This run uses the ASAP7 PDK with modified .lib files. The gates' delay, capacitance and power values were changed, so the results differ from those of the original ASAP7. The other PDK files (.lef, .gds, wire RC) are unchanged.

`src/rtl/branch_predict_unit.sv`:
```
// Branch resolve + 2-bit-counter branch history table.
// After reset an init sweep writes INIT_CNT into every BHT entry. Both ports
// ignore requests until the sweep is done. Resolve and predict results are
// registered with 1-cycle latency. The BHT is read before it is written, so a
// same-cycle predict on an index that is being updated returns the old value.
module branch_predict_unit #(
   parameter int         XLEN     = 32,
   parameter int         IDX_W    = 6,
   parameter logic [1:0] INIT_CNT = 2'b01
) (
   input  logic            i_clk,
   input  logic            i_rst_n,
   output logic            o_ready,
   input  logic            i_pred_valid,
   input  logic [XLEN-1:0] i_pred_pc,
   output logic            o_pred_valid,
   output logic            o_pred_taken,
   input  logic            i_res_valid,
   input  logic [XLEN-1:0] i_res_pc,
   input  logic [XLEN-1:0] i_res_dat_a,
   input  logic [XLEN-1:0] i_res_dat_b,
   input  logic [2:0]      i_res_funct3,
   input  logic [4:0]      i_res_opcode,
   input  logic            i_res_pred_taken,
   output logic            o_res_valid,
   output logic            o_br_en,
   output logic            o_mispredict
);

   localparam int ENTRIES = 2 ** IDX_W;

   localparam logic [4:0] OP_BRANCH = 5'b11000;
   localparam logic [4:0] OP_JAL    = 5'b11011;
   localparam logic [4:0] OP_JALR   = 5'b11001;

   typedef enum logic {ST_INIT, ST_RUN} state_e;

   state_e           state_q, state_d;
   logic [IDX_W-1:0] ptr_q, ptr_d;

   // Contents are deliberately not reset; the init sweep overwrites them.
   logic [1:0]       bht [ENTRIES];

   logic             pred_valid_q, pred_valid_d;
   logic             pred_taken_q, pred_taken_d;
   logic             res_valid_q, res_valid_d;
   logic             br_en_q, br_en_d;
   logic             mispredict_q, mispredict_d;

   logic             ready;
   logic             pred_acc, res_acc;
   logic [IDX_W-1:0] pred_idx, res_idx;
   logic [1:0]       pred_cnt, res_cnt;
   logic             cond, cond_r, is_jump, is_br, taken;
   logic             bht_we;
   logic [IDX_W-1:0] bht_widx;
   logic [1:0]       bht_wdat;

   assign ready    = (state_q == ST_RUN);
   assign pred_acc = ready & i_pred_valid;
   assign res_acc  = ready & i_res_valid;
   assign pred_idx = i_pred_pc[IDX_W+1:2];
   assign res_idx  = i_res_pc[IDX_W+1:2];
   assign pred_cnt = bht[pred_idx];
   assign res_cnt  = bht[res_idx];

   // Init sweep: one entry per cycle, then stay in RUN until reset.
   always_comb begin
      state_d = state_q;
      ptr_d   = ptr_q;
      if (state_q == ST_INIT) begin
         ptr_d = ptr_q + 1'b1;
         if (ptr_q == {IDX_W{1'b1}}) state_d = ST_RUN;
      end
   end

   // Condition decode and registered-result next values.
   always_comb begin
      unique case (i_res_funct3[2:1])
         2'b00:   cond = (i_res_dat_a == i_res_dat_b);
         2'b10:   cond = ($signed(i_res_dat_a) < $signed(i_res_dat_b));
         2'b11:   cond = (i_res_dat_a < i_res_dat_b);
         default: cond = 1'b0;
      endcase
      cond_r  = cond ^ i_res_funct3[0];
      is_jump = (i_res_opcode == OP_JAL) || (i_res_opcode == OP_JALR);
      is_br   = (i_res_opcode == OP_BRANCH) && (i_res_funct3[2:1] != 2'b01);
      taken   = is_jump | cond_r;

      res_valid_d  = res_acc;
      br_en_d      = res_acc & (is_jump | (is_br & cond_r));
      // Illegal / unknown ops never flag a mispredict.
      mispredict_d = res_acc & (is_jump | is_br) & (taken != i_res_pred_taken);

      pred_valid_d = pred_acc;
      pred_taken_d = pred_acc & pred_cnt[1];
   end

   // BHT write port: sweep writes during INIT, saturating update on branches.
   always_comb begin
      bht_we   = 1'b0;
      bht_widx = res_idx;
      bht_wdat = res_cnt;
      if (state_q == ST_INIT) begin
         bht_we   = 1'b1;
         bht_widx = ptr_q;
         bht_wdat = INIT_CNT;
      end else if (res_acc && is_br) begin
         bht_we = 1'b1;
         if (cond_r) bht_wdat = (res_cnt == 2'b11) ? 2'b11 : res_cnt + 2'b01;
         else        bht_wdat = (res_cnt == 2'b00) ? 2'b00 : res_cnt - 2'b01;
      end
   end

   // BHT storage, no reset.
   always_ff @(posedge i_clk) begin
      if (bht_we) bht[bht_widx] <= bht_wdat;
   end

   // Control and result registers.
   always_ff @(posedge i_clk or negedge i_rst_n) begin
      if (!i_rst_n) begin
         state_q      <= ST_INIT;
         ptr_q        <= '0;
         pred_valid_q <= 1'b0;
         pred_taken_q <= 1'b0;
         res_valid_q  <= 1'b0;
         br_en_q      <= 1'b0;
         mispredict_q <= 1'b0;
      end else begin
         state_q      <= state_d;
         ptr_q        <= ptr_d;
         pred_valid_q <= pred_valid_d;
         pred_taken_q <= pred_taken_d;
         res_valid_q  <= res_valid_d;
         br_en_q      <= br_en_d;
         mispredict_q <= mispredict_d;
      end
   end

   assign o_ready      = ready;
   assign o_pred_valid = pred_valid_q;
   assign o_pred_taken = pred_taken_q;
   assign o_res_valid  = res_valid_q;
   assign o_br_en      = br_en_q;
   assign o_mispredict = mispredict_q;

endmodule
```
`config.mk`:
```
export PLATFORM = asap7
export DESIGN_NAME = branch_predict_unit
export DESIGN_NICKNAME = d
export VERILOG_FILES = /design/src/rtl/branch_predict_unit.sv
export SDC_FILE = /design/constraint.sdc
export NUM_CORES = 1
export LEC_CHECK = 0
export ABC_AREA = 1
export BUFFER_PORTS_ARGS = -buffer_cell BUFx2_ASAP7_75t_R
export CAP_MARGIN = 20
export CORE_UTILIZATION = 40
export CORNER = TC
export CTS_CLUSTER_SIZE = 14
export DETAILED_ROUTE_END_ITERATION = 8
export PLACE_DENSITY = 0.61
export SLEW_MARGIN = 20
export SYNTH_ARGS = -nofsm -noshare
export SYNTH_HDL_FRONTEND = slang
export SYNTH_SLANG_ARGS = --single-unit
export TC_NLDM_LIB_FILES = /design/modified/asap7sc7p5t_AO_RVT_TT_nldm_211120.lib /design/modified/asap7sc7p5t_INVBUF_RVT_TT_nldm_220122.lib /design/modified/asap7sc7p5t_OA_RVT_TT_nldm_211120.lib /design/modified/asap7sc7p5t_SIMPLE_RVT_TT_nldm_211120.lib /design/modified/asap7sc7p5t_SEQ_RVT_TT_nldm_220123.lib
```
`constraint.sdc`:
```
# times in ps, capacitances in fF
create_clock -name i_clk -period 460 [get_ports i_clk]
set_input_delay 23 -clock i_clk [delete_from_list [all_inputs] [get_ports i_clk]]
set_output_delay 23 -clock i_clk [all_outputs]
set_load 1 [all_outputs]
```
`asap7_excerpts/config.mk`:
```
# From asap7/config.mk (excerpt)
# A value set with ?= is a default, which the design's own settings replace.
export DONT_USE_CELLS          = *x1p*_ASAP7* *xp*_ASAP7*
export DONT_USE_CELLS          += SDF* ICG*
export PLACE_DENSITY ?= 0.60
export MIN_ROUTING_LAYER       ?= M2
export MIN_CLK_ROUTING_LAYER   ?= M4
export MAX_ROUTING_LAYER       ?= M7
```
`asap7_excerpts/tech.lef`:
```
# From asap7/lef/asap7_tech_1x_201209.lef (excerpt)
LAYER M1
  TYPE ROUTING ;
  DIRECTION VERTICAL ;
  PITCH 0.036 ;
  WIDTH 0.018 ;
END M1
LAYER M2
  TYPE ROUTING ;
  DIRECTION HORIZONTAL ;
  WIDTH 0.018 ;
  PITCH 0.045 0.036 ;
END M2
LAYER M3
  TYPE ROUTING ;
  DIRECTION VERTICAL ;
  PITCH 0.036 ;
  WIDTH 0.018 ;
END M3
LAYER M4
  TYPE ROUTING ;
  DIRECTION HORIZONTAL ;
  PITCH 0.048 ;
  WIDTH 0.024 ;
END M4
LAYER M5
  TYPE ROUTING ;
  DIRECTION VERTICAL ;
  PITCH 0.048 ;
  WIDTH 0.024 ;
END M5
LAYER M6
  TYPE ROUTING ;
  DIRECTION HORIZONTAL ;
  PITCH 0.064 ;
  WIDTH 0.032 ;
END M6
LAYER M7
  TYPE ROUTING ;
  DIRECTION VERTICAL ;
  PITCH 0.064 ;
  WIDTH 0.032 ;
  TYPE ROUTING ;
  DIRECTION VERTICAL ;
END M7
# From asap7/lef/asap7sc7p5t_28_R_1x_220121a.lef (excerpt)
SITE asap7sc7p5t
  CLASS CORE ;
  SIZE 0.054 BY 0.270 ;
END asap7sc7p5t
```
`asap7_excerpts/setRC.tcl`:
```
# From asap7/setRC.tcl (excerpt)
# kohm/um and fF/um, for estimates until the routed wires are extracted.
set_layer_rc -layer M2 -resistance 4.62311E-02 -capacitance 1.84542E-01
set_layer_rc -layer M3 -resistance 3.63251E-02 -capacitance 1.53955E-01
set_layer_rc -layer M4 -resistance 2.03083E-02 -capacitance 1.89434E-01
set_layer_rc -layer M5 -resistance 1.93005E-02 -capacitance 1.71593E-01
set_layer_rc -layer M6 -resistance 1.18619E-02 -capacitance 1.76146E-01
set_layer_rc -layer M7 -resistance 1.25311E-02 -capacitance 1.47030E-01
set_wire_rc -signal -resistance 3.23151E-02 -capacitance 1.73323E-01
set_wire_rc -clock -resistance 5.13971E-02 -capacitance 1.44549E-01
```
`asap7_excerpts/modified/cells.lib`:
```
/* Modified .lib (not the original ASAP7 values) */
/* Excerpt of the modified library that the flow read. Cells: for some kinds of gate, the type with
   the most total area after synthesis. Some cells of the worst setup path after synthesis are
   included. Delay tables are given for some arcs of that path, cut to the rows and columns near its
   slews and loads. Of an arc's conditions, only those that set its delay on the path are kept.
   Further tables are examples, with their first few index points only. Units and nominal
   conditions, the same in each file, are given once. Everything else is left out. */
/* /design/modified/asap7sc7p5t_AO_RVT_TT_nldm_211120.lib (modified) */
library (asap7sc7p5t_AO_RVT_TT_nldm_211120) {
  delay_model : table_lookup;
  capacitive_load_unit (1,ff);
  leakage_power_unit : "1pW";
  time_unit : "1ps";
  voltage_unit : "1V";
  input_threshold_pct_fall : 50;
  input_threshold_pct_rise : 50;
  nom_voltage : 0.7;
  output_threshold_pct_fall : 50;
  output_threshold_pct_rise : 50;
  slew_lower_threshold_pct_fall : 10;
  slew_lower_threshold_pct_rise : 10;
  slew_upper_threshold_pct_fall : 90;
  slew_upper_threshold_pct_rise : 90;
  lu_table_template (delay_template_7x7_x1) {
    variable_1 : input_net_transition;
    variable_2 : total_output_net_capacitance;
  }
  power_lut_template (power_template_7x7_x1) {
    variable_1 : input_transition_time;
    variable_2 : total_output_net_capacitance;
  }
  cell (AO21x1_ASAP7_75t_R) {
    area : 0.08748;
    leakage_power () {
      value : 168.653;
    }
    pin (Y) {
      direction : output;
      function : "(A1 * A2) + (B)";
      max_capacitance : 46.08;
      timing () {
        related_pin : "A1";
        timing_sense : positive_unate;
        timing_type : combinational;
        cell_rise (delay_template_7x7_x1) {
          index_1 ("5, 10");
          index_2 ("0.72, 1.44, 2.88");
          values ( \
            "22.3819, 26.7749, 34.7574", \
            "23.8691, 28.26, 36.2352" \
          );
        }
      }
      internal_power () {
        related_pin : "B";
        when : "(!A1 * !A2)";
        rise_power (power_template_7x7_x1) {
          index_1 ("5, 10, 20");
          index_2 ("0.72, 1.44, 2.88");
          values ( \
            "0.142512, 0.148228, 0.152907", \
            "0.136646, 0.142039, 0.146891", \
            "0.130899, 0.135444, 0.141567" \
          );
        }
      }
    }
    pin (A1) {
      direction : input;
      capacitance : 0.611627;
    }
    pin (A2) {
      direction : input;
      capacitance : 0.627022;
    }
    pin (B) {
      direction : input;
      capacitance : 0.627811;
    }
  }
}
/* /design/modified/asap7sc7p5t_INVBUF_RVT_TT_nldm_220122.lib (modified) */
library (asap7sc7p5t_INVBUF_RVT_TT_nldm_211120) {
  lu_table_template (delay_template_7x7_x1) {
    variable_1 : input_net_transition;
    variable_2 : total_output_net_capacitance;
  }
  cell (BUFx12f_ASAP7_75t_R) {
    area : 0.26244;
    leakage_power () {
      value : 1195.08;
    }
    pin (Y) {
      direction : output;
      function : "A";
      max_capacitance : 368.64;
    }
    pin (A) {
      direction : input;
      capacitance : 2.95203;
    }
  }
  cell (BUFx6f_ASAP7_75t_R) {
    area : 0.1458;
    pin (Y) {
      direction : output;
      function : "A";
      max_capacitance : 184.32;
      timing () {
        related_pin : "A";
        timing_sense : positive_unate;
        timing_type : combinational;
        cell_rise (delay_template_7x7_x1) {
          index_1 ("10, 20, 40, 80");
          index_2 ("5.76, 11.52, 23.04");
          values ( \
            "16.9528, 20.7855, 27.9374", \
            "19.919, 23.7358, 30.8813", \
            "24.4716, 28.3304, 35.5117", \
            "30.6937, 34.6196, 41.8101" \
          );
        }
      }
    }
    pin (A) {
      direction : input;
      capacitance : 1.51562;
    }
  }
  cell (INVx1_ASAP7_75t_R) {
    area : 0.04374;
    leakage_power () {
      value : 57.2979;
    }
    pin (Y) {
      direction : output;
      function : "!A";
      max_capacitance : 46.08;
    }
    pin (A) {
      direction : input;
      capacitance : 0.582732;
    }
  }
  cell (INVx2_ASAP7_75t_R) {
    area : 0.05832;
    pin (Y) {
      direction : output;
      function : "!A";
      max_capacitance : 92.16;
      timing () {
        related_pin : "A";
        timing_sense : negative_unate;
        timing_type : combinational;
        cell_rise (delay_template_7x7_x1) {
          index_1 ("40, 80");
          index_2 ("1.44, 2.88, 5.76");
          values ( \
            "19.0322, 25.7069, 35.5983", \
            "25.6319, 34.8705, 48.7684" \
          );
        }
      }
    }
    pin (A) {
      direction : input;
      capacitance : 1.12124;
    }
  }
}
/* /design/modified/asap7sc7p5t_OA_RVT_TT_nldm_211120.lib (modified) */
library (asap7sc7p5t_OA_RVT_TT_nldm_211120) {
  lu_table_template (delay_template_7x7_x1) {
    variable_1 : input_net_transition;
    variable_2 : total_output_net_capacitance;
  }
  power_lut_template (power_template_7x7_x1) {
    variable_1 : input_transition_time;
    variable_2 : total_output_net_capacitance;
  }
  cell (OAI21x1_ASAP7_75t_R) {
    area : 0.11664;
    leakage_power () {
      value : 190.516;
    }
    pin (Y) {
      direction : output;
      function : "(!A1 * !A2) + (!B)";
      max_capacitance : 46.08;
      timing () {
        related_pin : "B";
        timing_sense : negative_unate;
        timing_type : combinational;
        when : "(!A1 * A2)";
        cell_rise (delay_template_7x7_x1) {
          index_1 ("20, 40");
          index_2 ("0.72, 1.44");
          values ( \
            "8.45074, 10.3123", \
            "11.2415, 13.8935" \
          );
        }
      }
      internal_power () {
        related_pin : "B";
        when : "(!A1 * A2)";
        rise_power (power_template_7x7_x1) {
          index_1 ("5, 10, 20");
          index_2 ("0.72, 1.44");
          values ( \
            "0.380818, 0.384908", \
            "0.369725, 0.377133", \
            "0.364905, 0.36707" \
          );
        }
      }
    }
    pin (A1) {
      direction : input;
      capacitance : 1.46837;
    }
    pin (A2) {
      direction : input;
      capacitance : 1.2573;
    }
    pin (B) {
      direction : input;
      capacitance : 1.65091;
    }
  }
}
/* /design/modified/asap7sc7p5t_SIMPLE_RVT_TT_nldm_211120.lib (modified) */
library (asap7sc7p5t_SIMPLE_RVT_TT_nldm_211120) {
  lu_table_template (delay_template_7x7_x1) {
    variable_1 : input_net_transition;
    variable_2 : total_output_net_capacitance;
  }
  cell (AND2x2_ASAP7_75t_R) {
    area : 0.08748;
    leakage_power () {
      value : 142.297;
    }
    pin (Y) {
      direction : output;
      function : "(A * B)";
      max_capacitance : 92.16;
    }
    pin (A) {
      direction : input;
      capacitance : 0.633157;
    }
    pin (B) {
      direction : input;
      capacitance : 0.689482;
    }
  }
  cell (AND3x1_ASAP7_75t_R) {
    area : 0.08748;
    pin (Y) {
      direction : output;
      function : "(A * B * C)";
      max_capacitance : 46.08;
      timing () {
        related_pin : "B";
        timing_sense : positive_unate;
        timing_type : combinational;
        cell_fall (delay_template_7x7_x1) {
          index_1 ("10, 20");
          index_2 ("0.72, 1.44");
          values ( \
            "13.0881, 15.2274", \
            "15.8066, 17.9508" \
          );
        }
      }
    }
    pin (A) {
      direction : input;
      capacitance : 0.772579;
    }
    pin (B) {
      direction : input;
      capacitance : 0.72445;
    }
    pin (C) {
      direction : input;
      capacitance : 0.7235;
    }
  }
  cell (MAJx2_ASAP7_75t_R) {
    area : 0.13122;
    leakage_power () {
      value : 308.726;
    }
    pin (Y) {
      direction : output;
      function : "(A * B) + (A * C) + (B * C)";
      max_capacitance : 92.16;
      timing () {
        related_pin : "A";
        timing_sense : positive_unate;
        timing_type : combinational;
        cell_rise (delay_template_7x7_x1) {
          index_1 ("5, 10");
          index_2 ("1.44, 2.88, 5.76");
          values ( \
            "22.0246, 25.9328, 32.5686", \
            "23.5238, 27.4242, 34.0597" \
          );
        }
      }
    }
    pin (A) {
      direction : input;
      capacitance : 0.543832;
    }
    pin (B) {
      direction : input;
      capacitance : 1.02622;
    }
    pin (C) {
      direction : input;
      capacitance : 0.872699;
    }
  }
  cell (NAND2x1_ASAP7_75t_R) {
    area : 0.08748;
    leakage_power () {
      value : 112.22;
    }
    pin (Y) {
      direction : output;
      function : "(!A) + (!B)";
      max_capacitance : 46.08;
      timing () {
        related_pin : "B";
        timing_sense : negative_unate;
        timing_type : combinational;
        cell_fall (delay_template_7x7_x1) {
          index_1 ("10, 20, 40");
          index_2 ("0.72, 1.44, 2.88, 5.76");
          values ( \
            "8.9581, 11.302, 15.856, 24.9693", \
            "11.2374, 14.4197, 19.5203, 28.5842", \
            "14.1941, 18.5891, 25.4838, 36.0302" \
          );
        }
      }
    }
    pin (A) {
      direction : input;
      capacitance : 1.37635;
    }
    pin (B) {
      direction : input;
      capacitance : 1.37656;
    }
  }
  cell (NOR2x1_ASAP7_75t_R) {
    area : 0.08748;
    leakage_power () {
      value : 82.8834;
    }
    pin (Y) {
      direction : output;
      function : "(!A * !B)";
      max_capacitance : 46.08;
      timing () {
        related_pin : "A";
        timing_sense : negative_unate;
        timing_type : combinational;
        cell_fall (delay_template_7x7_x1) {
          index_1 ("80, 160, 320");
          index_2 ("1.44, 2.88, 5.76");
          values ( \
            "38.5251, 49.5159, 66.5912", \
            "52.2015, 67.1564, 90.5293", \
            "71.2261, 91.2352, 122.966" \
          );
        }
      }
    }
    pin (A) {
      direction : input;
      capacitance : 1.37186;
    }
    pin (B) {
      direction : input;
      capacitance : 1.39354;
    }
  }
  cell (OR2x2_ASAP7_75t_R) {
    area : 0.08748;
    leakage_power () {
      value : 267.331;
    }
    pin (Y) {
      direction : output;
      function : "(A) + (B)";
      max_capacitance : 92.16;
      timing () {
        related_pin : "A";
        timing_sense : positive_unate;
        timing_type : combinational;
        cell_rise (delay_template_7x7_x1) {
          index_1 ("5, 10, 20");
          index_2 ("1.44, 2.88");
          values ( \
            "20.746, 24.5289", \
            "22.7241, 26.5249", \
            "26.4999, 30.2516" \
          );
        }
      }
    }
    pin (A) {
      direction : input;
      capacitance : 0.679001;
    }
    pin (B) {
      direction : input;
      capacitance : 0.697824;
    }
  }
  cell (TIEHIx1_ASAP7_75t_R) {
    area : 0.04374;
    leakage_power () {
      value : 1.43801;
    }
    pin (H) {
      direction : output;
      function : "1";
    }
  }
  cell (XNOR2x2_ASAP7_75t_R) {
    area : 0.16038;
    leakage_power () {
      value : 302.767;
    }
    pin (Y) {
      direction : output;
      function : "(A * B) + (!A * !B)";
      max_capacitance : 92.16;
      timing () {
        related_pin : "A";
        timing_sense : positive_unate;
        timing_type : combinational;
        when : "B";
        cell_rise (delay_template_7x7_x1) {
          index_1 ("5, 10");
          index_2 ("1.44, 2.88");
          values ( \
            "22.3441, 26.115", \
            "23.5222, 27.2926" \
          );
        }
      }
    }
    pin (A) {
      direction : input;
      capacitance : 1.30336;
    }
    pin (B) {
      direction : input;
      capacitance : 1.26007;
    }
  }
}
/* /design/modified/asap7sc7p5t_SEQ_RVT_TT_nldm_220123.lib (modified) */
library (asap7sc7p5t_SEQ_RVT_TT_nldm_220123) {
  lu_table_template (delay_template_7x7) {
    variable_1 : input_net_transition;
    variable_2 : total_output_net_capacitance;
  }
  power_lut_template (passive_power_template_7x1) {
    variable_1 : input_transition_time;
  }
  cell (DFFASRHQNx1_ASAP7_75t_R) {
    area : 0.37908;
    pin (QN) {
      direction : output;
      function : "IQN";
      max_capacitance : 46.08;
      timing () {
        related_pin : "CLK";
        timing_sense : non_unate;
        timing_type : rising_edge;
        cell_rise (delay_template_7x7) {
          index_1 ("5, 10");
          index_2 ("1.44, 2.88");
          values ( \
            "55.9079, 64.3516", \
            "57.6136, 66.0631" \
          );
        }
      }
    }
    pin (CLK) {
      direction : input;
      capacitance : 0.518447;
    }
    pin (D) {
      direction : input;
      capacitance : 0.62908;
    }
    pin (RESETN) {
      direction : input;
      capacitance : 0.828565;
    }
    pin (SETN) {
      direction : input;
      capacitance : 1.20898;
    }
    ff (IQN,IQNN) {
      clear : "!SETN";
      clocked_on : "CLK";
      next_state : "!D";
      preset : "!RESETN";
    }
  }
  cell (DFFHQNx1_ASAP7_75t_R) {
    area : 0.2916;
    leakage_power () {
      value : 312.442;
    }
    pin (QN) {
      direction : output;
      function : "IQN";
      max_capacitance : 46.08;
    }
    pin (CLK) {
      direction : input;
      capacitance : 0.531704;
      internal_power () {
        when : "(!D * !QN)";
        fall_power (passive_power_template_7x1) {
          index_1 ("5, 10");
          values ( \
            "1.10177, 1.09518" \
          );
        }
      }
    }
    pin (D) {
      direction : input;
      capacitance : 0.625881;
    }
    ff (IQN,IQNN) {
      clocked_on : "CLK";
      next_state : "!D";
    }
  }
}
```
The following results are with the modified .lib, not the original.
======== After elaboration in Yosys (flattened, before gate mapping) ========
Memory sizes are Yosys's and may differ from the RTL's.
Cells that the tools add are included.
operators by class
  mux-type cells .......................... 13
  equality and inequality tests ........... 10
  reduce and logical (&&, ||, !) cells .... 5
  bitwise operators ....................... 11
  order comparisons ....................... 2
  add/sub/neg operators ................... 3
operators with widths
  kind                   count
  $lt A32 B32 Y1         2
  $eq A32 B32 Y1         1
  $eq A5 B5 Y1 const B   3
  $mux W2                5
  $and A1 B1 Y1          7
  $add A6 B1 Y6 const B  1
  $eq A2 B2 Y1 const B   3
  $eq A6 B6 Y1 const B   1
  $mux W1                6
  $mux W6                1
  $logic_not A2 Y1       2
  $or A1 B1 Y1           3
  $pmux W1 S3            1
  $add A2 B1 Y2 const B  1
  $logic_and A1 B1 Y1    2
  $ne A2 B1 Y1 const B   1
  $sub A2 B1 Y2 const B  1
  $logic_or A1 B1 Y1     1
  $ne A1 B1 Y1           1
  $xor A1 B1 Y1          1
storage, ports and cells
  memories kept ........................... 1
  bits of input ports ..................... 141
  bits in writable memories ............... 128
  register bits ........................... 12
  output and inout port bits .............. 6
  logic and storage cells ................. 52
memory list
  memory  depth  width  rd ports  clocked after Yosys merged registers in  wr ports  RTL line  text
  bht     64     2      2         0                                        1         42        logic [1:0] bht [ENTRIES];

======== Longest topological paths before layout ========
  depth in word-level cells ............... 7
  mapped depth ............................ 17
  gate-level depth less buffers ........... 15

======== Least setup slack after synthesis ========
Ideal clock, no wire load.
  path type ............................... flip-flop to flip-flop
  start point ............................. register state_q, in the netlist o_ready
  end point ............................... memory bht[56][1]
  path slack .............................. 100.4 ps
  setup time .............................. 20.8 ps
  clock period less this slack ............ 359.6 ps
  arrival time ............................ 338.8 ps
  stages on the path, launching flop included .. 11
  path through ............................ DFFASRHQNx1 -> BUFx6f -> BUFx2 -> NAND2x1 -> OA21x2 -> AND3x1 -> INVx1 -> NOR2x1 -> INVx2 -> NAND2x1 -> OAI21x1
on the way
  cells in the longest elaborated chain, start to end .. 6
RTL lines
  element                        RTL line  text
  start: declaration             38        state_e state_q, state_d;
  start signal: assignment       131       state_q <= state_d;
  $and A1 B1 Y1                  61        assign res_acc = ready & i_res_valid;
  $logic_and A1 B1 Y1            108       end else if (res_acc && is_br) begin
  $mux W1                        108
  $mux W1                        104       if (state_q == ST_INIT) begin
  $mux W1                        117       if (bht_we) bht[bht_widx] <= bht_wdat;
  $mux W1 (not written as such)  117
  end: declaration               42
Parallel ways exist; a longest one is shown, timed or not.

======== Worst setup path in the final report ========
  start point ............................. register state_q, in the netlist o_ready
  end point ............................... memory bht[15][1]
The elaborated chain is that of the path after synthesis.

======== Cells and area after synthesis, for the excerpt's cell types ========
instances and area
  cell              count  total area (sq um)
  DFFHQNx1          128    37.325
  OAI21x1           166    19.362
  AO21x1            122    10.673
  OR2x2             88     7.698
  NAND2x1           84     7.348
  INVx1             145    6.342
  NOR2x1            67     5.861
  DFFASRHQNx1       12     4.549
  AND2x2            50     4.374
  XNOR2x2           27     4.330
  BUFx12f           15     3.937
  AND3x1            39     3.412
  INVx2             47     2.741
  MAJx2             10     1.312
  BUFx6f            4      0.583
  TIEHIx1           1      0.044
  other types (21)  191    19.479
  total             1196   139.370

======== Worst setup path after synthesis, arc by arc ========
Ideal clock, no wire load.
launch
  path type ............................... flip-flop to flip-flop
  launch clock arrival .................... 0.0 ps
arcs
  cell         pins       edge in and out  input transition (ps)  load capacitance (fF)  cell delay (ps)
  DFFASRHQNx1  CLK to QN  rise to rise     0.0                    1.51                   54.6
  BUFx6f       A to Y     rise to rise     26.7                   10.15                  24.4
  BUFx2        A to Y     rise to rise     17.5                   11.33                  37.7
  NAND2x1      A to Y     rise to fall     47.6                   0.75                   15.3
  OA21x2       B to Y     fall to fall     16.1                   4.15                   22.0
  AND3x1       B to Y     fall to fall     17.4                   0.58                   14.7
  INVx1        A to Y     fall to rise     6.0                    10.56                  59.2
  NOR2x1       A to Y     rise to fall     120.5                  1.82                   48.8
  INVx2        A to Y     fall to rise     51.9                   4.31                   33.9
  NAND2x1      B to Y     rise to fall     39.7                   1.65                   19.5
  OAI21x1      B to Y     fall to rise     23.0                   0.63                   8.6
at the end point
  arrival time ............................ 338.8 ps
  data required time ...................... 439.2 ps
  path slack .............................. 100.4 ps

The following results are with the modified .lib, not the original.
==> flow_summary.ini <==
[power_and_ir_drop]
p_seq_frac = 0.548
p_leak_nw = 193
power.share.combinational = 0.126
switchingPower_uw = 248
report.power.total_mw = 1.22
power-per-cell-area_nw_per_um2 = 8020
clock_power_share = 0.326
internal-power_uw = 973
worst_ir_drop_vdd_uv = 3180
switching_share = 0.203

[hold_path]
timing.hold.worst.class = input port to flop
hold_path.startpoint = i_res_opcode[4]
hold-path-endpoint = o_mispredict
whs_path_depth = 4

[worst_setup_path]
ordered_list_of_cells_on_the_worst_path = BUFx3 -> NAND2x1 -> OA21x2 -> INVx1 -> OR3x1 -> NOR2x1 -> INVx2 -> NAND2x1 -> OAI21x1
slowest_delay_ps = 87
cp_data_required_time_ps = 534
timing.critical_path.from = o_ready
r2r_end = bht[15][1]
r2r_setup_slack_ps = 45
cp_common_cell = NAND2x1_ASAP7_75t_R
crit_end_element = flop
reg_to_reg_critical_path_startpoint = o_ready
critical_path_class = flop to flop
crit_path_max_fanout = 16
cpMaxStageDelayCell = OR3x1_ASAP7_75t_R
worstPathArrival_ps = 489
critical_path.startpoint_type = flop
worst-r2r-cell-count = 9

[cells_and_area]
total_inserted_antenna_cells = 0
finalNetCount = 1449
number_of_filler_instances_in_the_final_layout = 1905
multi_input_comb_area_um2 = 80.3
final-instance-count-excl-fill = 1457
syn_to_final_growth_pct = 9.30
post_route_cells_drive_above_1_share = 0.382
area_taken_by_flip_flops_and_latches_um2 = 41.9

[die]
floorplan.core_area_um2 = 342
row_count = 68
initial_core_utilization = 0.407
die-height_um = 20.7
design.die.area_um2 = 427
die_x_um = 20.7
num_io_pins = 147

[synthesis]
synth_cells = 1196
flop_and_latch_count_out_of_synthesis = 140
top_cells_by_area_synth = DFFHQNx1_ASAP7_75t_R (27%), OAI21x1_ASAP7_75t_R (14%), AO21x1_ASAP7_75t_R (7.7%), OA21x2_ASAP7_75t_R (6.7%), OR2x2_ASAP7_75t_R (5.5%)
syn_area_um2 = 139
mean_area_per_synthesized_cell_um2 = 0.117
synth_async_sr_flop_share = 0.0857
yosysWarningCount = 1
yosys_most_used_dff = DFFHQNx1_ASAP7_75t_R
yosysTopAreaCellShare = 0.268
seq_area_frac_synth = 0.300
netlist.top_cell.by_area = DFFHQNx1_ASAP7_75t_R
synthDistinctLibCells = 37

[sta]
final_setup_violating_endpoints = 0
timing.final.hold_violations = 0
worst_clock_skew_ps = 8.49
timing.final.max_slew_violations = 0
final.min_clock_period_ps = 415
grt_setup_unrepaired = no
max_freq_ghz = 2.41
final_min_period_over_clock_period = 0.903
worst_slack_ps = 44.8
setup_total_negative_slack_ps = 0
timing.max_slew.rel_slack = 0.533
tightest_pin_transition_ps = 150

[outcome]
result_of_the_run = finished clean

[routing]
route.antenna.remaining_nets = 0
drt_wl_total_um = 3050
initialDrtViolationCount = 119
routedWlPerCell_um = 2.09
first_pass_iters = 4
remaining_drc_errors = 0
viasPerCell = 6.82
route.vias.total = 9944

[cts]
clkTransAtPathRegs_ps = 15
clock_tree.buffer_depth = 2
htreeDepth = 4
clk-insertion-delay-late_ps = 86
root_buffer = BUFx4_ASAP7_75t_R
tritoncts_clock_tree = done
clkSinkCount = 140
cts_buffers = 17

[global_route]
first_global_vias = 9540
overflow = 0
grt_max_degree = 66
first_pass_grt_wire_length_um = 4750
globalRouteTotalUtil = 0.0877

[placed_design]
detailedPlace.worstSlack_ps = 51.0
placed_cells = 1401
io_buffers = 94
finalWeightedCongestion = 0.562
dp_hpwl_um = 2090

[run]
max_cap_viol_count = 0
synth_stat cells, types with 27 or more instances:
| library cell | count |
|---|---|
| OAI21x1_ASAP7_75t_R | 166 |
| INVx1_ASAP7_75t_R | 145 |
| DFFHQNx1_ASAP7_75t_R | 128 |
| AO21x1_ASAP7_75t_R | 122 |
| OA21x2_ASAP7_75t_R | 91 |
| OR2x2_ASAP7_75t_R | 88 |
| NAND2x1_ASAP7_75t_R | 84 |
| NOR2x1_ASAP7_75t_R | 67 |
| AND2x2_ASAP7_75t_R | 50 |
| INVx2_ASAP7_75t_R | 47 |
| AND3x1_ASAP7_75t_R | 39 |
| XNOR2x2_ASAP7_75t_R | 27 |
layout by cell type (no fill, tap or decap):
cell type                 synthesis  routed
BUFx4_ASAP7_75t_R                 1       1
INVx6_ASAP7_75t_R                 2       5
AND4x1_ASAP7_75t_R                4       4
BUFx2_ASAP7_75t_R                21     118
AND2x4_ASAP7_75t_R                2       2
BUFx10_ASAP7_75t_R                0      19
OR2x2_ASAP7_75t_R                88      88
XNOR2x1_ASAP7_75t_R               1       1
CKINVDCx5p33_ASAP7_75t_R          0       2
NAND3x1_ASAP7_75t_R               1       1
AND2x2_ASAP7_75t_R               50      50
OA21x2_ASAP7_75t_R               91      91
OA211x2_ASAP7_75t_R               9       9
NAND2x1_ASAP7_75t_R              84      84
INVx1_ASAP7_75t_R               145     147
INVx5_ASAP7_75t_R                 0       3
INVx4_ASAP7_75t_R                 0       4
AND3x1_ASAP7_75t_R               39      39
OAI21x1_ASAP7_75t_R             166     166
OR4x1_ASAP7_75t_R                 8       8
INVx3_ASAP7_75t_R                 0       2
AND3x2_ASAP7_75t_R                1       1
BUFx6f_ASAP7_75t_R                4       3
AOI21x1_ASAP7_75t_R              11      11
INVx2_ASAP7_75t_R                47      46
XNOR2x2_ASAP7_75t_R              27      27
TIEHIx1_ASAP7_75t_R               1      12
DFFASRHQNx1_ASAP7_75t_R          12      12
AO32x1_ASAP7_75t_R                1       1
MAJx2_ASAP7_75t_R                10      10
NOR2x1_ASAP7_75t_R               67      67
OA22x2_ASAP7_75t_R                2       2
XOR2x2_ASAP7_75t_R                3       3
NOR2x2_ASAP7_75t_R                1       1
BUFx3_ASAP7_75t_R                15      17
OAI22x1_ASAP7_75t_R               2       2
OR3x1_ASAP7_75t_R                12      12
AO21x1_ASAP7_75t_R              122     122
DFFHQNx1_ASAP7_75t_R            128     128
how the worst max path moves through the flow:
| stage | end | slack, ps | depth (start not counted) |
|---|---|---|---|
| 5_1_grt | bht[9][0] | 34 | 9 |
| 6_report | bht[15][1] | 45 | 9 |
| 3_3_place_gp | bht[11][0] | 53 | 9 |
| 3_5_place_dp | bht[15][1] | 51 | 9 |
| 2_1_floorplan | bht[56][1] | 100 | 10 |
| 4_1_cts | bht[15][1] | 50 | 9 |
cell type report:
cell class / instances / share of cell area
clock buffers: 17 / 0.0221
clock inverters: 15 / 0.0119
inverters: 194 / 0.0613
multi-input cells: 802 / 0.527
flip-flops and latches: 140 / 0.275
well taps: 136 / 0.0260
tie cells: 12 / 0.00345
repair buffers: 141 / 0.0731
power groups by stage:
stage                     sequential (mW)  clock [mW]  combinational [mW]
after floorplan                     0.691           0               0.119
after global placement              0.691           0               0.148
after detailed placement            0.691           0               0.149
after CTS                           0.670       0.402               0.153
after global routing                0.668       0.415               0.159
final                               0.669       0.399               0.153
sequential cells by signal, indices dropped and copies added (netlist names):
register / count
o_res_valid: 1
ptr_q: 6
o_mispredict: 1
o_pred_taken: 1
o_ready: 1
o_br_en: 1
bht: 128
o_pred_valid: 1
critical path: cells and delay by family, from the launching register on:
family	cells	cell delay, ps
and+or+nand+nor	4	181
DFF	1	76
AOI/OAI and AO/OA	2	38
buffers and inverters	3	101
cell families after synthesis:
family                     count (synthesis)  share of synthesized area
AOI/OAI and AO/OA                        404                      0.304
buffers and inverters                    253                      0.123
DFF                                      140                      0.300
and+or+nand+nor                          357                      0.227
other                                      1                   0.000314
adders and majority gates                 10                    0.00942
xor gates and xnor gates                  31                     0.0358
layer usage:
layer,track usage,part of all wire,wire length [um],up-vias
M3,0.183,0.50,1520,425
M5,0.0256,0.036,110,0
M2,0.197,0.39,1180,5367
M6,0,0,0,0
M7,0,0,0,-
M1,-,-,-,4062
M4,0.0200,0.077,235,90
stage by stage:
step	utilization	hold slack [ps]	area (um^2)
2_1_floorplan	-	2.05	140
3_3_place_gp	0.425	26.9	145
3_5_place_dp	0.425	27.2	145
4_1_cts	0.445	0.348	152
5_1_grt	0.445	1.38	152
6_report	0.445	4.24	152
timing repair:
action	4_1_cts	5_1_grt
setup buffers	0	0
gates resized for setup	0	0
endpoints found under the hold margin	17	1
hold buffers	22	2
(Power assumes the default switching activity.)
